This design was run with a modified .lib file in place of the original IHP SG13G2 PDK's. Gate delays, capacitances and power were changed (see the excerpt below), so these are not the results of the original IHP SG13G2. The PDK's .lef, .gds and wire RC files are unchanged.

==> src/rtl/prbs_pkg.sv <==
`default_nettype none
// ============================================================================
// Module  : prbs_pkg
// Brief   : Shared PRBS types and generator-matched default recurrence taps.
// Revision: 1.0
// ============================================================================
package prbs_pkg;

    typedef enum logic [1:0] {
        FILL   = 2'd0,
        VERIFY = 2'd1,
        LOCKED = 2'd2
    } state_e;

    // Serial output of the 5-bit generator, including its registered feedback stage
    localparam int c_prbs_len = 6;
    localparam int c_prbs_tap = 4;

endpackage
`default_nettype wire

==> src/rtl/prbs_predictor.sv <==
`default_nettype none
// ============================================================================
// Module  : prbs_predictor
// Brief   : History shift register, next-bit prediction and all-zero detect.
// Revision: 1.0
// ============================================================================
module prbs_predictor
    import prbs_pkg::*;
#(
    parameter int LEN = c_prbs_len,
    parameter int TAP = c_prbs_tap
) (
    input  logic clk,
    input  logic reset,
    input  logic i_shift,
    input  logic i_use_pred,
    input  logic i_bit,
    output logic o_pred,
    output logic o_next_zero
);

    logic [LEN-1:0] hist_q;
    logic [LEN-1:0] hist_d;
    logic           w_src;

    assign o_pred = hist_q[LEN-1] ^ hist_q[TAP-1];

    always_comb begin
        w_src  = i_use_pred ? o_pred : i_bit;
        hist_d = hist_q;
        if (i_shift) begin
            hist_d = {hist_q[LEN-2:0], w_src};
        end
    end

    // Evaluated on the post-shift value so VERIFY can reject a dead sequence
    assign o_next_zero = (hist_d == '0);

    always_ff @(posedge clk) begin
        if (!reset) begin
            hist_q <= '0;
        end else begin
            hist_q <= hist_d;
        end
    end

endmodule
`default_nettype wire

==> config.mk <==
export PLATFORM = ihp-sg13g2
export DESIGN_NAME = prbs_predictor
export DESIGN_NICKNAME = d
export VERILOG_FILES = /design/src/rtl/prbs_pkg.sv /design/src/rtl/prbs_predictor.sv
export SDC_FILE = /design/constraint.sdc
export NUM_CORES = 1
export LEC_CHECK = 0
export ABC_AREA = 1
export BUFFER_PORTS_ARGS = -buffer_cell sg13g2_buf_2
export CAP_MARGIN = 20
export CORE_AREA = 18 18 81 84
export DETAILED_ROUTE_END_ITERATION = 16
export DIE_AREA = 0 0 99 102
export HOLD_SLACK_MARGIN = 0.15
export LIB_FILES = /design/modified/sg13g2_stdcell_typ_1p20V_25C.lib
export PLACE_DENSITY = 0.37
export SYNTH_ARGS = -nofsm -noshare
export SYNTH_HDL_FRONTEND = slang
export SYNTH_SLANG_ARGS = --single-unit
export TNS_END_PERCENT = 50
==> constraint.sdc <==
create_clock -name clk -period 0.8 [get_ports clk]
set_input_delay 0.16 -clock clk [delete_from_list [all_inputs] [get_ports clk]]
set_output_delay 0.16 -clock clk [all_outputs]
set_load 0.02 [all_outputs]
==> ihp-sg13g2_excerpts/config.mk <==
# Excerpt of ihp-sg13g2/config.mk
# The design's config.mk overrides what is set with ?=.
export DONT_USE_CELLS += \
sg13g2_lgcp_1 \
sg13g2_sighold \
sg13g2_slgcp_1 \
sg13g2_dfrbp_2
export MIN_ROUTING_LAYER    ?= Metal2
export MAX_ROUTING_LAYER    ?= Metal5
==> ihp-sg13g2_excerpts/tech.lef <==
# Excerpt of ihp-sg13g2/lef/sg13g2_tech.lef
LAYER Metal1
  TYPE ROUTING ;
  DIRECTION HORIZONTAL ;
  PITCH 0.42 ;
  WIDTH 0.16 ;
END Metal1
LAYER Metal2
  TYPE ROUTING ;
  DIRECTION VERTICAL ;
  PITCH 0.48 ;
  WIDTH 0.20 ;
END Metal2
LAYER Metal3
  TYPE ROUTING ;
  DIRECTION HORIZONTAL ;
  PITCH 0.42 ;
  WIDTH 0.20 ;
END Metal3
LAYER Metal4
  TYPE ROUTING ;
  DIRECTION VERTICAL ;
  PITCH 0.48 ;
  WIDTH 0.20 ;
END Metal4
LAYER Metal5
  TYPE ROUTING ;
  DIRECTION HORIZONTAL ;
  PITCH 0.42 ;
  WIDTH 0.20 ;
END Metal5
# Excerpt of ihp-sg13g2/lef/sg13g2_stdcell.lef
SITE CoreSite
  CLASS CORE ;
  SIZE 0.48 BY 3.78 ;
END CoreSite
==> ihp-sg13g2_excerpts/setRC.tcl <==
# Excerpt of ihp-sg13g2/setRC.tcl
# kohm/um and pF/um, for estimates until the routed wires are extracted.
set_layer_rc -layer Metal2 -resistance 2.53519E-03 -capacitance 1.69121E-04
set_layer_rc -layer Metal3 -resistance 1.54329E-03 -capacitance 1.82832E-04
set_layer_rc -layer Metal4 -resistance 6.31424E-04 -capacitance 1.66454E-04
set_layer_rc -layer Metal5 -resistance 6.84051E-04 -capacitance 8.57431E-05
set_wire_rc -signal -resistance 2.07259E-03 -capacitance 1.73072E-04
set_wire_rc -clock -resistance 2.48603E-03 -capacitance 1.44812E-04
==> ihp-sg13g2_excerpts/modified/cells.lib <==
/* modified .lib (not the original values) */
/* An excerpt, not the whole library; the values are the modified ones that the flow read. Cells:
   for some kinds of gate, the type with the most total area after synthesis (run 1). It also covers
   part of the worst setup path after layout (run 1). Delay tables are given for some arcs of that
   path, cut to the rows and columns near its slews and loads. The other tables are samples, cut to
   their first index points. Other cells, attributes and tables are omitted. */
/* /design/modified/sg13g2_stdcell_typ_1p20V_25C.lib (modified) */
library (sg13g2_stdcell_typ_1p20V_25C) {
  delay_model : table_lookup;
  capacitive_load_unit (1,pf);
  leakage_power_unit : "1pW";
  time_unit : "1ns";
  voltage_unit : "1V";
  nom_voltage : 1.2;
  power_lut_template (POWER_7x7ds1) {
    variable_1 : input_transition_time;
    variable_2 : total_output_net_capacitance;
  }
  lu_table_template (TIMING_DELAY_7x7ds1) {
    variable_1 : input_net_transition;
    variable_2 : total_output_net_capacitance;
  }
  power_lut_template (passive_POWER_7x1ds1) {
    variable_1 : input_transition_time;
  }
  cell (sg13g2_and2_1) {
    area : 9.072;
    cell_leakage_power : 127.977;
    pin (X) {
      direction : "output";
      function : "(A*B)";
      max_capacitance : 0.3;
      timing () {
        related_pin : "A";
        timing_sense : positive_unate;
        timing_type : combinational;
        cell_rise (TIMING_DELAY_7x7ds1) {
          index_1 ("0.0186, 0.0966, 0.174");
          index_2 ("0.001, 0.0234");
          values ( \
            "0.0424304, 0.0864525", \
            "0.0630318, 0.107677", \
            "0.076551, 0.121725" \
          );
        }
      }
      internal_power () {
        related_pin : "B";
        rise_power (POWER_7x7ds1) {
          index_1 ("0.0186, 0.0966");
          index_2 ("0.001, 0.0234");
          values ( \
            "0.00723111, 0.00760355", \
            "0.00700298, 0.00733637" \
          );
        }
      }
    }
    pin (A) {
      direction : "input";
      capacitance : 0.00216118;
      rise_capacitance : 0.00216271;
      fall_capacitance : 0.00215963;
    }
    pin (B) {
      direction : "input";
      capacitance : 0.0021557;
      rise_capacitance : 0.00220107;
      fall_capacitance : 0.00211033;
    }
  }
  cell (sg13g2_buf_2) {
    area : 9.072;
    pin (X) {
      direction : "output";
      function : "A";
      max_capacitance : 0.6;
      timing () {
        related_pin : "A";
        timing_sense : positive_unate;
        timing_type : combinational;
        cell_rise (TIMING_DELAY_7x7ds1) {
          index_1 ("0.0186, 0.0966");
          index_2 ("0.001, 0.0468, 0.078");
          values ( \
            "0.0330803, 0.0744592, 0.100281", \
            "0.05517, 0.0971866, 0.12298" \
          );
        }
      }
    }
    pin (A) {
      direction : "input";
      capacitance : 0.00298596;
      rise_capacitance : 0.00303582;
      fall_capacitance : 0.00293609;
    }
  }
  cell (sg13g2_dfrbpq_1) {
    area : 48.9888;
    cell_leakage_power : 444.149;
    pin (Q) {
      direction : "output";
      function : "IQ";
      max_capacitance : 0.3;
      timing () {
        related_pin : "CLK";
        timing_sense : non_unate;
        timing_type : rising_edge;
        cell_rise (TIMING_DELAY_7x7ds1) {
          index_1 ("0.0186, 0.0966, 0.174");
          index_2 ("0.001, 0.0234");
          values ( \
            "0.118797, 0.168383", \
            "0.147351, 0.197374", \
            "0.16686, 0.21679" \
          );
        }
      }
    }
    pin (CLK) {
      direction : "input";
      capacitance : 0.00276968;
      rise_capacitance : 0.00296935;
      fall_capacitance : 0.00253673;
      internal_power () {
        rise_power (passive_POWER_7x1ds1) {
          index_1 ("0.0186, 0.0966");
          values ( \
            "0.00618621, 0.00596988" \
          );
        }
      }
    }
    pin (D) {
      direction : "input";
      capacitance : 0.00141962;
      rise_capacitance : 0.00140953;
      fall_capacitance : 0.00142972;
    }
    pin (RESET_B) {
      direction : "input";
      capacitance : 0.00508666;
      rise_capacitance : 0.00509659;
      fall_capacitance : 0.00507838;
    }
    ff (IQ,IQN) {
      clear : "RESET_B'";
      clocked_on : "CLK";
      next_state : "D";
    }
  }
  cell (sg13g2_inv_1) {
    area : 5.4432;
    cell_leakage_power : 50.4026;
    pin (Y) {
      direction : "output";
      function : "!(A)";
      max_capacitance : 0.3;
    }
    pin (A) {
      direction : "input";
      capacitance : 0.00286745;
      rise_capacitance : 0.0029192;
      fall_capacitance : 0.00281571;
    }
  }
  cell (sg13g2_inv_8) {
    area : 18.144;
    pin (Y) {
      direction : "output";
      function : "!(A)";
      max_capacitance : 2.4;
      timing () {
        related_pin : "A";
        timing_sense : negative_unate;
        timing_type : combinational;
        cell_fall (TIMING_DELAY_7x7ds1) {
          index_1 ("0.0186, 0.0966");
          index_2 ("0.001, 0.1872, 0.312");
          values ( \
            "0.0117935, 0.0535127, 0.079288", \
            "0.0230028, 0.0872356, 0.11538" \
          );
        }
      }
    }
    pin (A) {
      direction : "input";
      capacitance : 0.0224507;
      rise_capacitance : 0.0228521;
      fall_capacitance : 0.0220493;
    }
  }
  cell (sg13g2_nand2_1) {
    area : 7.2576;
    cell_leakage_power : 72.3086;
    pin (Y) {
      direction : "output";
      function : "!(A*B)";
      max_capacitance : 0.3;
      timing () {
        related_pin : "A";
        timing_sense : negative_unate;
        timing_type : combinational;
        cell_fall (TIMING_DELAY_7x7ds1) {
          index_1 ("0.0186, 0.0966");
          index_2 ("0.001, 0.0234");
          values ( \
            "0.0159791, 0.0657953", \
            "0.0280535, 0.0877675" \
          );
        }
      }
      internal_power () {
        related_pin : "B";
        rise_power (POWER_7x7ds1) {
          index_1 ("0.0186, 0.0966");
          index_2 ("0.001, 0.0234, 0.039");
          values ( \
            "0.000997438, 0.00107288, 0.00106026", \
            "0.000919433, 0.00100327, 0.00100593" \
          );
        }
      }
    }
    pin (A) {
      direction : "input";
      capacitance : 0.00256848;
      rise_capacitance : 0.0026056;
      fall_capacitance : 0.00253136;
    }
    pin (B) {
      direction : "input";
      capacitance : 0.00265053;
      rise_capacitance : 0.00275547;
      fall_capacitance : 0.00254558;
    }
  }
  cell (sg13g2_nand2_2) {
    area : 10.8864;
    pin (Y) {
      direction : "output";
      function : "!(A*B)";
      max_capacitance : 0.6;
      timing () {
        related_pin : "A";
        timing_sense : negative_unate;
        timing_type : combinational;
        cell_rise (TIMING_DELAY_7x7ds1) {
          index_1 ("0.0186, 0.0966");
          index_2 ("0.001, 0.0468");
          values ( \
            "0.0108357, 0.0459473", \
            "0.0206551, 0.0685566" \
          );
        }
      }
    }
    pin (A) {
      direction : "input";
      capacitance : 0.00497654;
      rise_capacitance : 0.00505896;
      fall_capacitance : 0.00489414;
    }
    pin (B) {
      direction : "input";
      capacitance : 0.00508469;
      rise_capacitance : 0.00529756;
      fall_capacitance : 0.00487182;
    }
  }
  cell (sg13g2_nand3_1) {
    area : 9.072;
    pin (Y) {
      direction : "output";
      function : "!(A*B*C)";
      max_capacitance : 0.3;
      timing () {
        related_pin : "A";
        timing_sense : negative_unate;
        timing_type : combinational;
        cell_fall (TIMING_DELAY_7x7ds1) {
          index_1 ("0.0186, 0.0966");
          index_2 ("0.001, 0.0234, 0.039");
          values ( \
            "0.0232827, 0.0955288, 0.144852", \
            "0.0367929, 0.115053, 0.164657" \
          );
        }
      }
    }
    pin (A) {
      direction : "input";
      capacitance : 0.002563;
      rise_capacitance : 0.00259501;
      fall_capacitance : 0.00253098;
    }
    pin (B) {
      direction : "input";
      capacitance : 0.00267845;
      rise_capacitance : 0.00277227;
      fall_capacitance : 0.00258462;
    }
    pin (C) {
      direction : "input";
      capacitance : 0.00265146;
      rise_capacitance : 0.00275922;
      fall_capacitance : 0.0025437;
    }
  }
  cell (sg13g2_nor2_1) {
    area : 7.2576;
    cell_leakage_power : 58.0465;
    pin (Y) {
      direction : "output";
      function : "!(A+B)";
      max_capacitance : 0.3;
      timing () {
        related_pin : "A";
        timing_sense : negative_unate;
        timing_type : combinational;
        cell_rise (TIMING_DELAY_7x7ds1) {
          index_1 ("0.0186, 0.0966");
          index_2 ("0.001, 0.0234");
          values ( \
            "0.0276856, 0.114125", \
            "0.043303, 0.134666" \
          );
        }
      }
    }
    pin (A) {
      direction : "input";
      capacitance : 0.00252376;
      rise_capacitance : 0.00250011;
      fall_capacitance : 0.00254742;
    }
    pin (B) {
      direction : "input";
      capacitance : 0.00242282;
      rise_capacitance : 0.002484;
      fall_capacitance : 0.00236163;
    }
  }
  cell (sg13g2_nor2_2) {
    area : 10.8864;
    pin (Y) {
      direction : "output";
      function : "!(A+B)";
      max_capacitance : 0.3;
      timing () {
        related_pin : "B";
        timing_sense : negative_unate;
        timing_type : combinational;
        cell_rise (TIMING_DELAY_7x7ds1) {
          index_1 ("0.0186, 0.0966");
          index_2 ("0.001, 0.0234, 0.039");
          values ( \
            "0.0205002, 0.0655494, 0.0956835", \
            "0.034046, 0.0879397, 0.118751" \
          );
        }
      }
    }
    pin (A) {
      direction : "input";
      capacitance : 0.00481676;
      rise_capacitance : 0.00477881;
      fall_capacitance : 0.0048547;
    }
    pin (B) {
      direction : "input";
      capacitance : 0.00465159;
      rise_capacitance : 0.00477343;
      fall_capacitance : 0.00452973;
    }
  }
  cell (sg13g2_o21ai_1) {
    area : 9.072;
    cell_leakage_power : 79.7832;
    pin (Y) {
      direction : "output";
      function : "!((A1+A2)*B1)";
      max_capacitance : 0.3;
      timing () {
        related_pin : "A1";
        timing_sense : negative_unate;
        timing_type : combinational;
        cell_rise (TIMING_DELAY_7x7ds1) {
          index_1 ("0.0186, 0.0966, 0.174");
          index_2 ("0.001, 0.0234, 0.039");
          values ( \
            "0.043447, 0.145358, 0.21514", \
            "0.0619764, 0.166421, 0.236387", \
            "0.0740246, 0.184447, 0.254669" \
          );
        }
      }
    }
    pin (A1) {
      direction : "input";
      capacitance : 0.00387728;
      rise_capacitance : 0.00398381;
      fall_capacitance : 0.00377076;
    }
    pin (A2) {
      direction : "input";
      capacitance : 0.00384169;
      rise_capacitance : 0.00405667;
      fall_capacitance : 0.00362671;
    }
    pin (B1) {
      direction : "input";
      capacitance : 0.00369107;
      rise_capacitance : 0.00379456;
      fall_capacitance : 0.00358759;
    }
  }
  cell (sg13g2_tiehi) {
    area : 7.2576;
    cell_leakage_power : 40.0656;
    pin (L_HI) {
      direction : "output";
      function : "1";
    }
  }
}
(results with the modified .lib)
Cells and area after synthesis (run 1), for the excerpt's cell types.
Instances and area: dfrbpq_1 (number 6, area 293.9 um^2); nand2_1 (number 16, area 116.1 um^2); and2_1 (number 5, area 45.4 um^2); inv_1 (number 5, area 27.2 um^2); nand2_2 (number 2, area 21.8 um^2); nor2_1 (number 3, area 21.8 um^2); nor2_2 (number 2, area 21.8 um^2); inv_8 (number 1, area 18.1 um^2); nand3_1 (number 2, area 18.1 um^2); o21ai_1 (number 1, area 9.1 um^2); tiehi (number 1, area 7.3 um^2); types not in the excerpt (1) (number 2, area 18.1 um^2); all cells (number 46, area 618.7 um^2).

Slew, load and delay along the final worst setup path (run 1). Extracted parasitics: loads include the wires, and delays are computed at the effective capacitance, not at the whole load.

Path kind: input -> output. Input arrival: 0.1600 ns.

Arcs: buf_2 (timing arc A -> X, transitions rise -> rise, wire delay to the input 0.0000 ns, slew at the input 0.0001 ns, fanout 6, output load 0.0483 pF, arc delay 0.0695 ns); inv_8 (timing arc A -> Y, transitions rise -> fall, wire delay to the input 0.0016 ns, slew at the input 0.0621 ns, fanout 7, output load 0.0309 pF, arc delay 0.0267 ns); nand2_2 (timing arc A -> Y, transitions fall -> rise, wire delay to the input 0.0001 ns, slew at the input 0.0180 ns, fanout 1, output load 0.0034 pF, arc delay 0.0126 ns); nand2_1 (timing arc A -> Y, transitions rise -> fall, wire delay to the input 0.0000 ns, slew at the input 0.0129 ns, fanout 2, output load 0.0081 pF, arc delay 0.0306 ns); nor2_1 (timing arc A -> Y, transitions fall -> rise, wire delay to the input 0.0001 ns, slew at the input 0.0292 ns, fanout 1, output load 0.0043 pF, arc delay 0.0428 ns); nand3_1 (timing arc A -> Y, transitions rise -> fall, wire delay to the input 0.0000 ns, slew at the input 0.0352 ns, fanout 1, output load 0.0070 pF, arc delay 0.0458 ns); nor2_2 (timing arc B -> Y, transitions fall -> rise, wire delay to the input 0.0001 ns, slew at the input 0.0429 ns, fanout 1, output load 0.0037 pF, arc delay 0.0304 ns); buf_2 (timing arc A -> X, transitions rise -> rise, wire delay to the input 0.0000 ns, slew at the input 0.0246 ns, fanout 1, output load 0.0226 pF, arc delay 0.0541 ns).

Data arrival time: 0.4747 ns. Required time: 0.6400 ns. Slack: 0.1653 ns.

(results with the modified .lib)
==> results of run 1 <==
-- area by class of cell --
class | instances | share of cell area [%]
multi-input combinational | 33 | 36.9
timing repair buffer | 6 | 7.39
inverter | 6 | 6.16
sequential | 6 | 39.9
clock buffer | 3 | 3.69
tie | 6 | 5.91
-- power by group --
part / total (uW) / internal [uW] / switching, uW
sequential: 238 / 235 / 2.98
clock: 131 / 63.5 / 67.6
combinational: 57.0 / 19.3 / 37.7
-- stage by stage --
stage                     instance area, sq um  power (uW)  setup slack, ns  std cells  util (%)
after floorplan                            655         273            0.294         51         -
after global placement                     709         298            0.156         57      17.7
after detailed placement                   709         298            0.158         57      17.7
after CTS                                  737         436            0.157         60      18.4
after global routing                       737         459            0.111         60      18.4
final                                      737         426            0.165         60      18.4
-- critical path, stage by stage --
cell            delay [ns]
sg13g2_buf_2          0.07
sg13g2_inv_8          0.03
sg13g2_nand2_2        0.01
sg13g2_nand2_1        0.03
sg13g2_nor2_1         0.04
sg13g2_nand3_1        0.05
sg13g2_nor2_2         0.03
sg13g2_buf_2          0.05
-- final timing paths --
kind | start | to | slack (ns) | cells after the start
max | i_shift | o_next_zero | 0.17 | 8
min | reset | hist_q[4] | 0.19 | 2
max reg2reg | hist_q[5] | hist_q[0] | 0.41 | 6
min reg2reg | hist_q[0] | hist_q[0] | 0.23 | 3
-- kinds of logic after synthesis --
| group | Yosys count | share of synthesized area (%) |
|---|---|---|
| and+or+nand+nor | 32 | 42.5 |
| other | 1 | 1.17 |
| DFF | 6 | 47.5 |
| buffers and inverters | 6 | 7.33 |
| AOI/OAI and AO/OA | 1 | 1.47 |
-- layer usage --
metal / track usage, % / up-vias / wire length [um]
Metal1: - / 163 / -
Metal2: 3.20 / 115 / 437
Metal3: 3.49 / 2 / 562
Metal4: 0 / 0 / 5
Metal5: 0 / - / 0
-- placed cells by master, fill, tap and decap left out --
master / n
sg13g2_and2_1: 5
sg13g2_buf_2: 9
sg13g2_dfrbpq_1: 6
sg13g2_inv_1: 5
sg13g2_inv_8: 1
sg13g2_nand2_1: 16
sg13g2_nand2_2: 2
sg13g2_nand2b_1: 2
sg13g2_nand3_1: 2
sg13g2_nor2_1: 3
sg13g2_nor2_2: 2
sg13g2_o21ai_1: 1
sg13g2_tiehi: 6
==> summary.txt, run 1 <==
Clock tree
  • Post-CTS setup repair buffer count: 0
  • Clock transition time at the flip-flop clock pins of the worst setup and hold paths: about 0.020 ns
  • Hold_buf cts: 0
  • Longest Clk Path Bufs: 2
  • TritonCTS clock tree: done
  • Number of buffers inserted during clock tree synthesis: 3
  • Clock root cell: sg13g2_buf_2
  • CTS H-Tree Depth: 1
  • Sink count of the clock tree: 6
  • Quantity of gates resized following cts: 0
  • Skew-Pair Late Insertion Delay: about 0.080 ns

Synth
  • Flip-flop and latch count after synthesis: 6
  • Number of distinct standard cells referenced by the synthesized netlist: 12
  • Post-synthesis area per instance: about 13 sq um
  • Sequential fraction of the synthesis area: 47.5%
  • Gate Count Post-Synth: 46
  • Post-synthesis cell area: roughly 620 sq um
  • Largest area contributor in the synthesized netlist: sg13g2_dfrbpq_1
  • Most numerous cell in the Yosys netlist: sg13g2_nand2_1
  • Synth top area cells: sg13g2_dfrbpq_1, sg13g2_nand2_1, sg13g2_and2_1
  • Share of Yosys cell area claimed by the top area cell type: a little under half
  • Leading post-synthesis cells by instance count: sg13g2_nand2_1, sg13g2_dfrbpq_1, sg13g2_and2_1, sg13g2_inv_1, sg13g2_nor2_1
  • Dominant synthesized flop cell: sg13g2_dfrbpq_1
  • Yosys synthesis warning count: 1

Final layout
  • Biggest regs: hist_q: 6 flops
  • Layout Nets: between 60 and 70
  • Top reg by flops: hist_q
  • Filler cell count: 307
  • Share of layout cells above drive strength 1: a little under a quarter
  • Max FFs per register: 6
  • Area growth syn-to-layout: 19.1%
  • Area of the multi-input gates: ~270 sq um
  • Storage element area: about 300 sq um
  • Antenna Diode Count: 0

STA
  • Clock skew after layout: between 0.002 and 0.003 ns
  • Min Clock Period, post-route: approximately 0.63 ns
  • Number of max-fanout violations in the final report: 0
  • Crit share post-route: 79.3%
  • Final hold violation count: 0
  • Final-layout worst hold slack: 0.191 ns
  • Actual slew at the worst max-slew pin: around 0.066 ns
  • Setup repair after global routing missed its margin: false
  • Final Max Slew Viols: 0
  • Count of final setup violators: 0
  • Top achievable clock speed: between 1.5 and 2 GHz
  • Fin Setup TNS: 0 ns
  • Worst rel slew slack: ~97%

Detailed routing
  • First-pass iteration count of the detailed router: 3
  • Vias per std cell: around 4.7
  • Residual DRC count: 0
  • Wirelength, routed: about 1 mm
  • Routed wire per std cell: between 15 and 20 um
  • Antenna violation net count after detailed routing: 0
  • Drt initial violations: 6
  • Via total after detailed routing: 280

Outcome
  • Outcome: completed

Setup path
  • Required time reported for the critical path endpoint: between 0.6 and 0.7 ns
  • Endpoint class of the critical path: output pin
  • Top fanout value on the critical path: 7
  • Crit path launch type: primary input
  • Data arrival, critical path: ~0.47 ns
  • Critical Setup Path Class: primary input to output pin

Placement
  • Placed wire-length estimate after detailed placement: approximately 830 um
  • Port Buf Inserts: 6
  • Gp weighted congestion: approximately 0.46

Flow run
  • Max Cap Viol: 0

Floorplanning
  • Die area: a little over 10000 sq um
  • Ports: 7
  • Width of the chip: ~99 um
  • Vert. Die Dim: between 100 and 150 um
  • Number of well-tap cells placed: 0
  • Core Box Area: 4010 sq um
  • Site Rows: 17
  • Initial cell density of the core: between 10% and 20%

Global route
  • Overall routing resource usage: under 10%
  • Leftover overflow at the end of global routing: 0
  • Initial antenna violation count: 0
  • Number of global-route vias before repair: approximately 320
  • Largest net degree at the start of global routing: 8
  • Wire length of the first global-routing pass: between 1.5 and 2 mm

Pwr
  • Power per standard cell area: 579 nW/um^2
  • P_leak: 0.142 uW
  • Peak VDD IR: ~2.2 mV

Min path
  • Path category of the worst min-delay check: primary input to flop
Power figures use the tool's default switching activity.
==> run 2: changes to the inputs <==
Settings changed: PLACE_DENSITY 0.37 to 0.36.
(results with the modified .lib)
==> run 2 against run 1 <==
  * Die area unchanged
  * Combinational power about the same
  * Wire length increased by 4.2%
  * Maximum frequency increased by 0.91%
  * Setup slack improved by 0.0057 ns
  * Count of clock-buffer cells in the layout unchanged
  * Sequential power about the same
  * Power increased by 2.3%
  * Worst hold slack got worse by 0.0057 ns
  * Global-route usage about the same
  * Critical path type unchanged
==> summary.txt, run 2 (synthesis results as in run 1) <==
Global route
  • Overall routing resource usage: under 10%
  • Leftover overflow at the end of global routing: 0
  • Wire length of the first global-routing pass: between 1.5 and 2 mm
  • Largest net degree at the start of global routing: 8
  • Number of global-route vias before repair: 314
  • Initial antenna violation count: 0

Pwr
  • P_leak: 0.141 uW
  • Power per standard cell area: roughly 590 nW/um^2
  • Switching power share of the total: a little over a quarter
  • Sequential share of power: 54.6%
  • Peak VDD IR: between 2 and 2.5 mV
  • Part of the total power dissipated in the clock network: 32.4%
  • Combinational cell fraction of total power: 13.0%
  • Cell-internal power: about 320 uW
  • Switching power: 118 uW

Final layout
  • Storage element area: around 290 sq um
  • Leading cell type in the layout, fill and taps excluded: sg13g2_nand2_1
  • Area of the multi-input gates: 272 sq um
  • Max FFs per register: 6
  • Top reg by flops: hist_q
  • Filler cell count: around 320
  • Area growth syn-to-layout: 19.1%
  • Layout Nets: 67
  • Final Core Density: a little under a fifth
  • Biggest regs: hist_q: 6 flops
  • Share of layout cells above drive strength 1: a little under a quarter
  • Antenna Diode Count: 0
  • Number of non-filler instances in the completed layout: 60
  • Commonest non-fill, non-tap cells in the layout: sg13g2_nand2_1, sg13g2_buf_2, sg13g2_dfrbpq_1, sg13g2_tiehi

STA
  • Worst setup slack after layout: between 0.15 and 0.2 ns
  • Min Clock Period, post-route: 0.629 ns
  • Clock skew after layout: about 0.00086 ns
  • Count of final setup violators: 0
  • Crit share post-route: 78.6%
  • Worst rel slew slack: 97.0%
  • Top achievable clock speed: about 1.6 GHz
  • Final Max Slew Viols: 0
  • Final-layout worst hold slack: ~0.19 ns
  • Setup repair after global routing missed its margin: false
  • Actual slew at the worst max-slew pin: roughly 0.075 ns
  • Fin Setup TNS: 0 ns
  • Final hold violation count: 0
  • Number of max-fanout violations in the final report: 0

Clock tree
  • Quantity of gates resized following cts: 0
  • Number of buffers inserted during clock tree synthesis: 3
  • Longest Clk Path Bufs: 2
  • Post-CTS setup repair buffer count: 0
  • Skew-Pair Late Insertion Delay: 0.08 ns
  • Sink count of the clock tree: 6
  • CTS H-Tree Depth: 1
  • Clock transition time at the flip-flop clock pins of the worst setup and hold paths: about 0.030 ns
  • TritonCTS clock tree: done
  • Clock root cell: sg13g2_buf_2
  • Hold_buf cts: 0

Detailed routing
  • Length of routed wiring on Metal2: approximately 460 um
  • Antenna violation net count after detailed routing: 0
  • Vias per std cell: 4.67
  • Routed length on Metal4: 0 um
  • Drt initial violations: 6
  • Wirelength, routed: approximately 1.0 mm
  • Routed wire per std cell: 17.5 um
  • First-pass iteration count of the detailed router: 2
  • Via total after detailed routing: between 200 and 300
  • Residual DRC count: 0
  • Routed wl Metal3: approximately 600 um

Outcome
  • Outcome: completed

Placement
  • Placed wire-length estimate after detailed placement: 845 um
  • Number of placed instances with taps included: 57
  • Minimum setup slack after placement: between 0.15 and 0.2 ns
  • Gp weighted congestion: roughly 0.46
  • Port Buf Inserts: 6

Floorplanning
  • Ports: 7
  • Width of the chip: slightly below 100 um
  • Number of well-tap cells placed: 0
  • Vert. Die Dim: between 100 and 150 um
  • Die area: 10100 sq um
  • Initial cell density of the core: ~15%
  • Site Rows: 17
  • Core Box Area: 4010 sq um

Setup path
  • Critical Setup Path Class: primary input to output pin
  • Cell type with the highest occurrence count on the critical path: sg13g2_buf_2
  • Required time reported for the critical path endpoint: roughly 0.64 ns
  • CP Cell Sequence: buf_2 > inv_8 > o21ai_1 > nand3_1 > nor2_2 > buf_2
  • Delay contributed by the slowest stage of the critical path: ~0.07 ns
  • Slowest-stage cell, CP: sg13g2_buf_2
  • Crit path launch type: primary input
  • Number of buffers and inverters on the critical path: 3
  • Gate family responsible for the most delay along the worst path: buffers and inverters
  • Endpoint class of the critical path: output pin
  • Data arrival, critical path: between 0.4 and 0.5 ns
  • Top fanout value on the critical path: 7

Flow run
  • Max Cap Viol: 0

Min path
  • Path category of the worst min-delay check: primary input to flop
-- run 2: cell counts in the layout (fill, tap and decap cells not counted) --
No cell type changed its count.
-- run 2: final timing paths --
path | from | endpoint | slack (ns) | cells after the start
min | reset | hist_q[4] | 0.19 | 2
max | i_shift | o_next_zero | 0.17 | 6
min reg2reg | hist_q[0] | hist_q[0] | 0.23 | 3
max reg2reg | hist_q[5] | hist_q[0] | 0.39 | 6
-- run 2: layer usage --
| layer | vias to the layer above | track usage (%) | share of wire [%] |
|---|---|---|---|
| Metal3 | 0 | 3.57 | 56 |
| Metal2 | 118 | 2.96 | 44 |
| Metal4 | 0 | 0 | 0 |
| Metal5 | - | 0 | 0 |
| Metal1 | 162 | - | - |
-- run 2: final cells by class --
class	count	share of cell area (%)
Multi-Input combinational cell	33	36.9
Inverter	6	6.16
Timing Repair Buffer	6	7.39
Tie cell	6	5.91
Clock buffer	3	3.69
Sequential cell	6	39.9
-- run 2: power by group through the flow --
stage               clock network (uW)  registers [uW]  logic, uW
floorplan                            0             239       33.8
global placement                     0             240       57.8
detailed placement                   0             240       57.5
CTS                                148             238       57.7
global route                       162             239       65.9
finish                             141             238       56.7
-- run 2: through the flow --
| step | cell area (sq um) | total power, uW |
|---|---|---|
| 2_1_floorplan | 655 | 273 |
| 3_3_place_gp | 709 | 298 |
| 3_5_place_dp | 709 | 297 |
| 4_1_cts | 737 | 444 |
| 5_1_grt | 737 | 467 |
| 6_report | 737 | 436 |
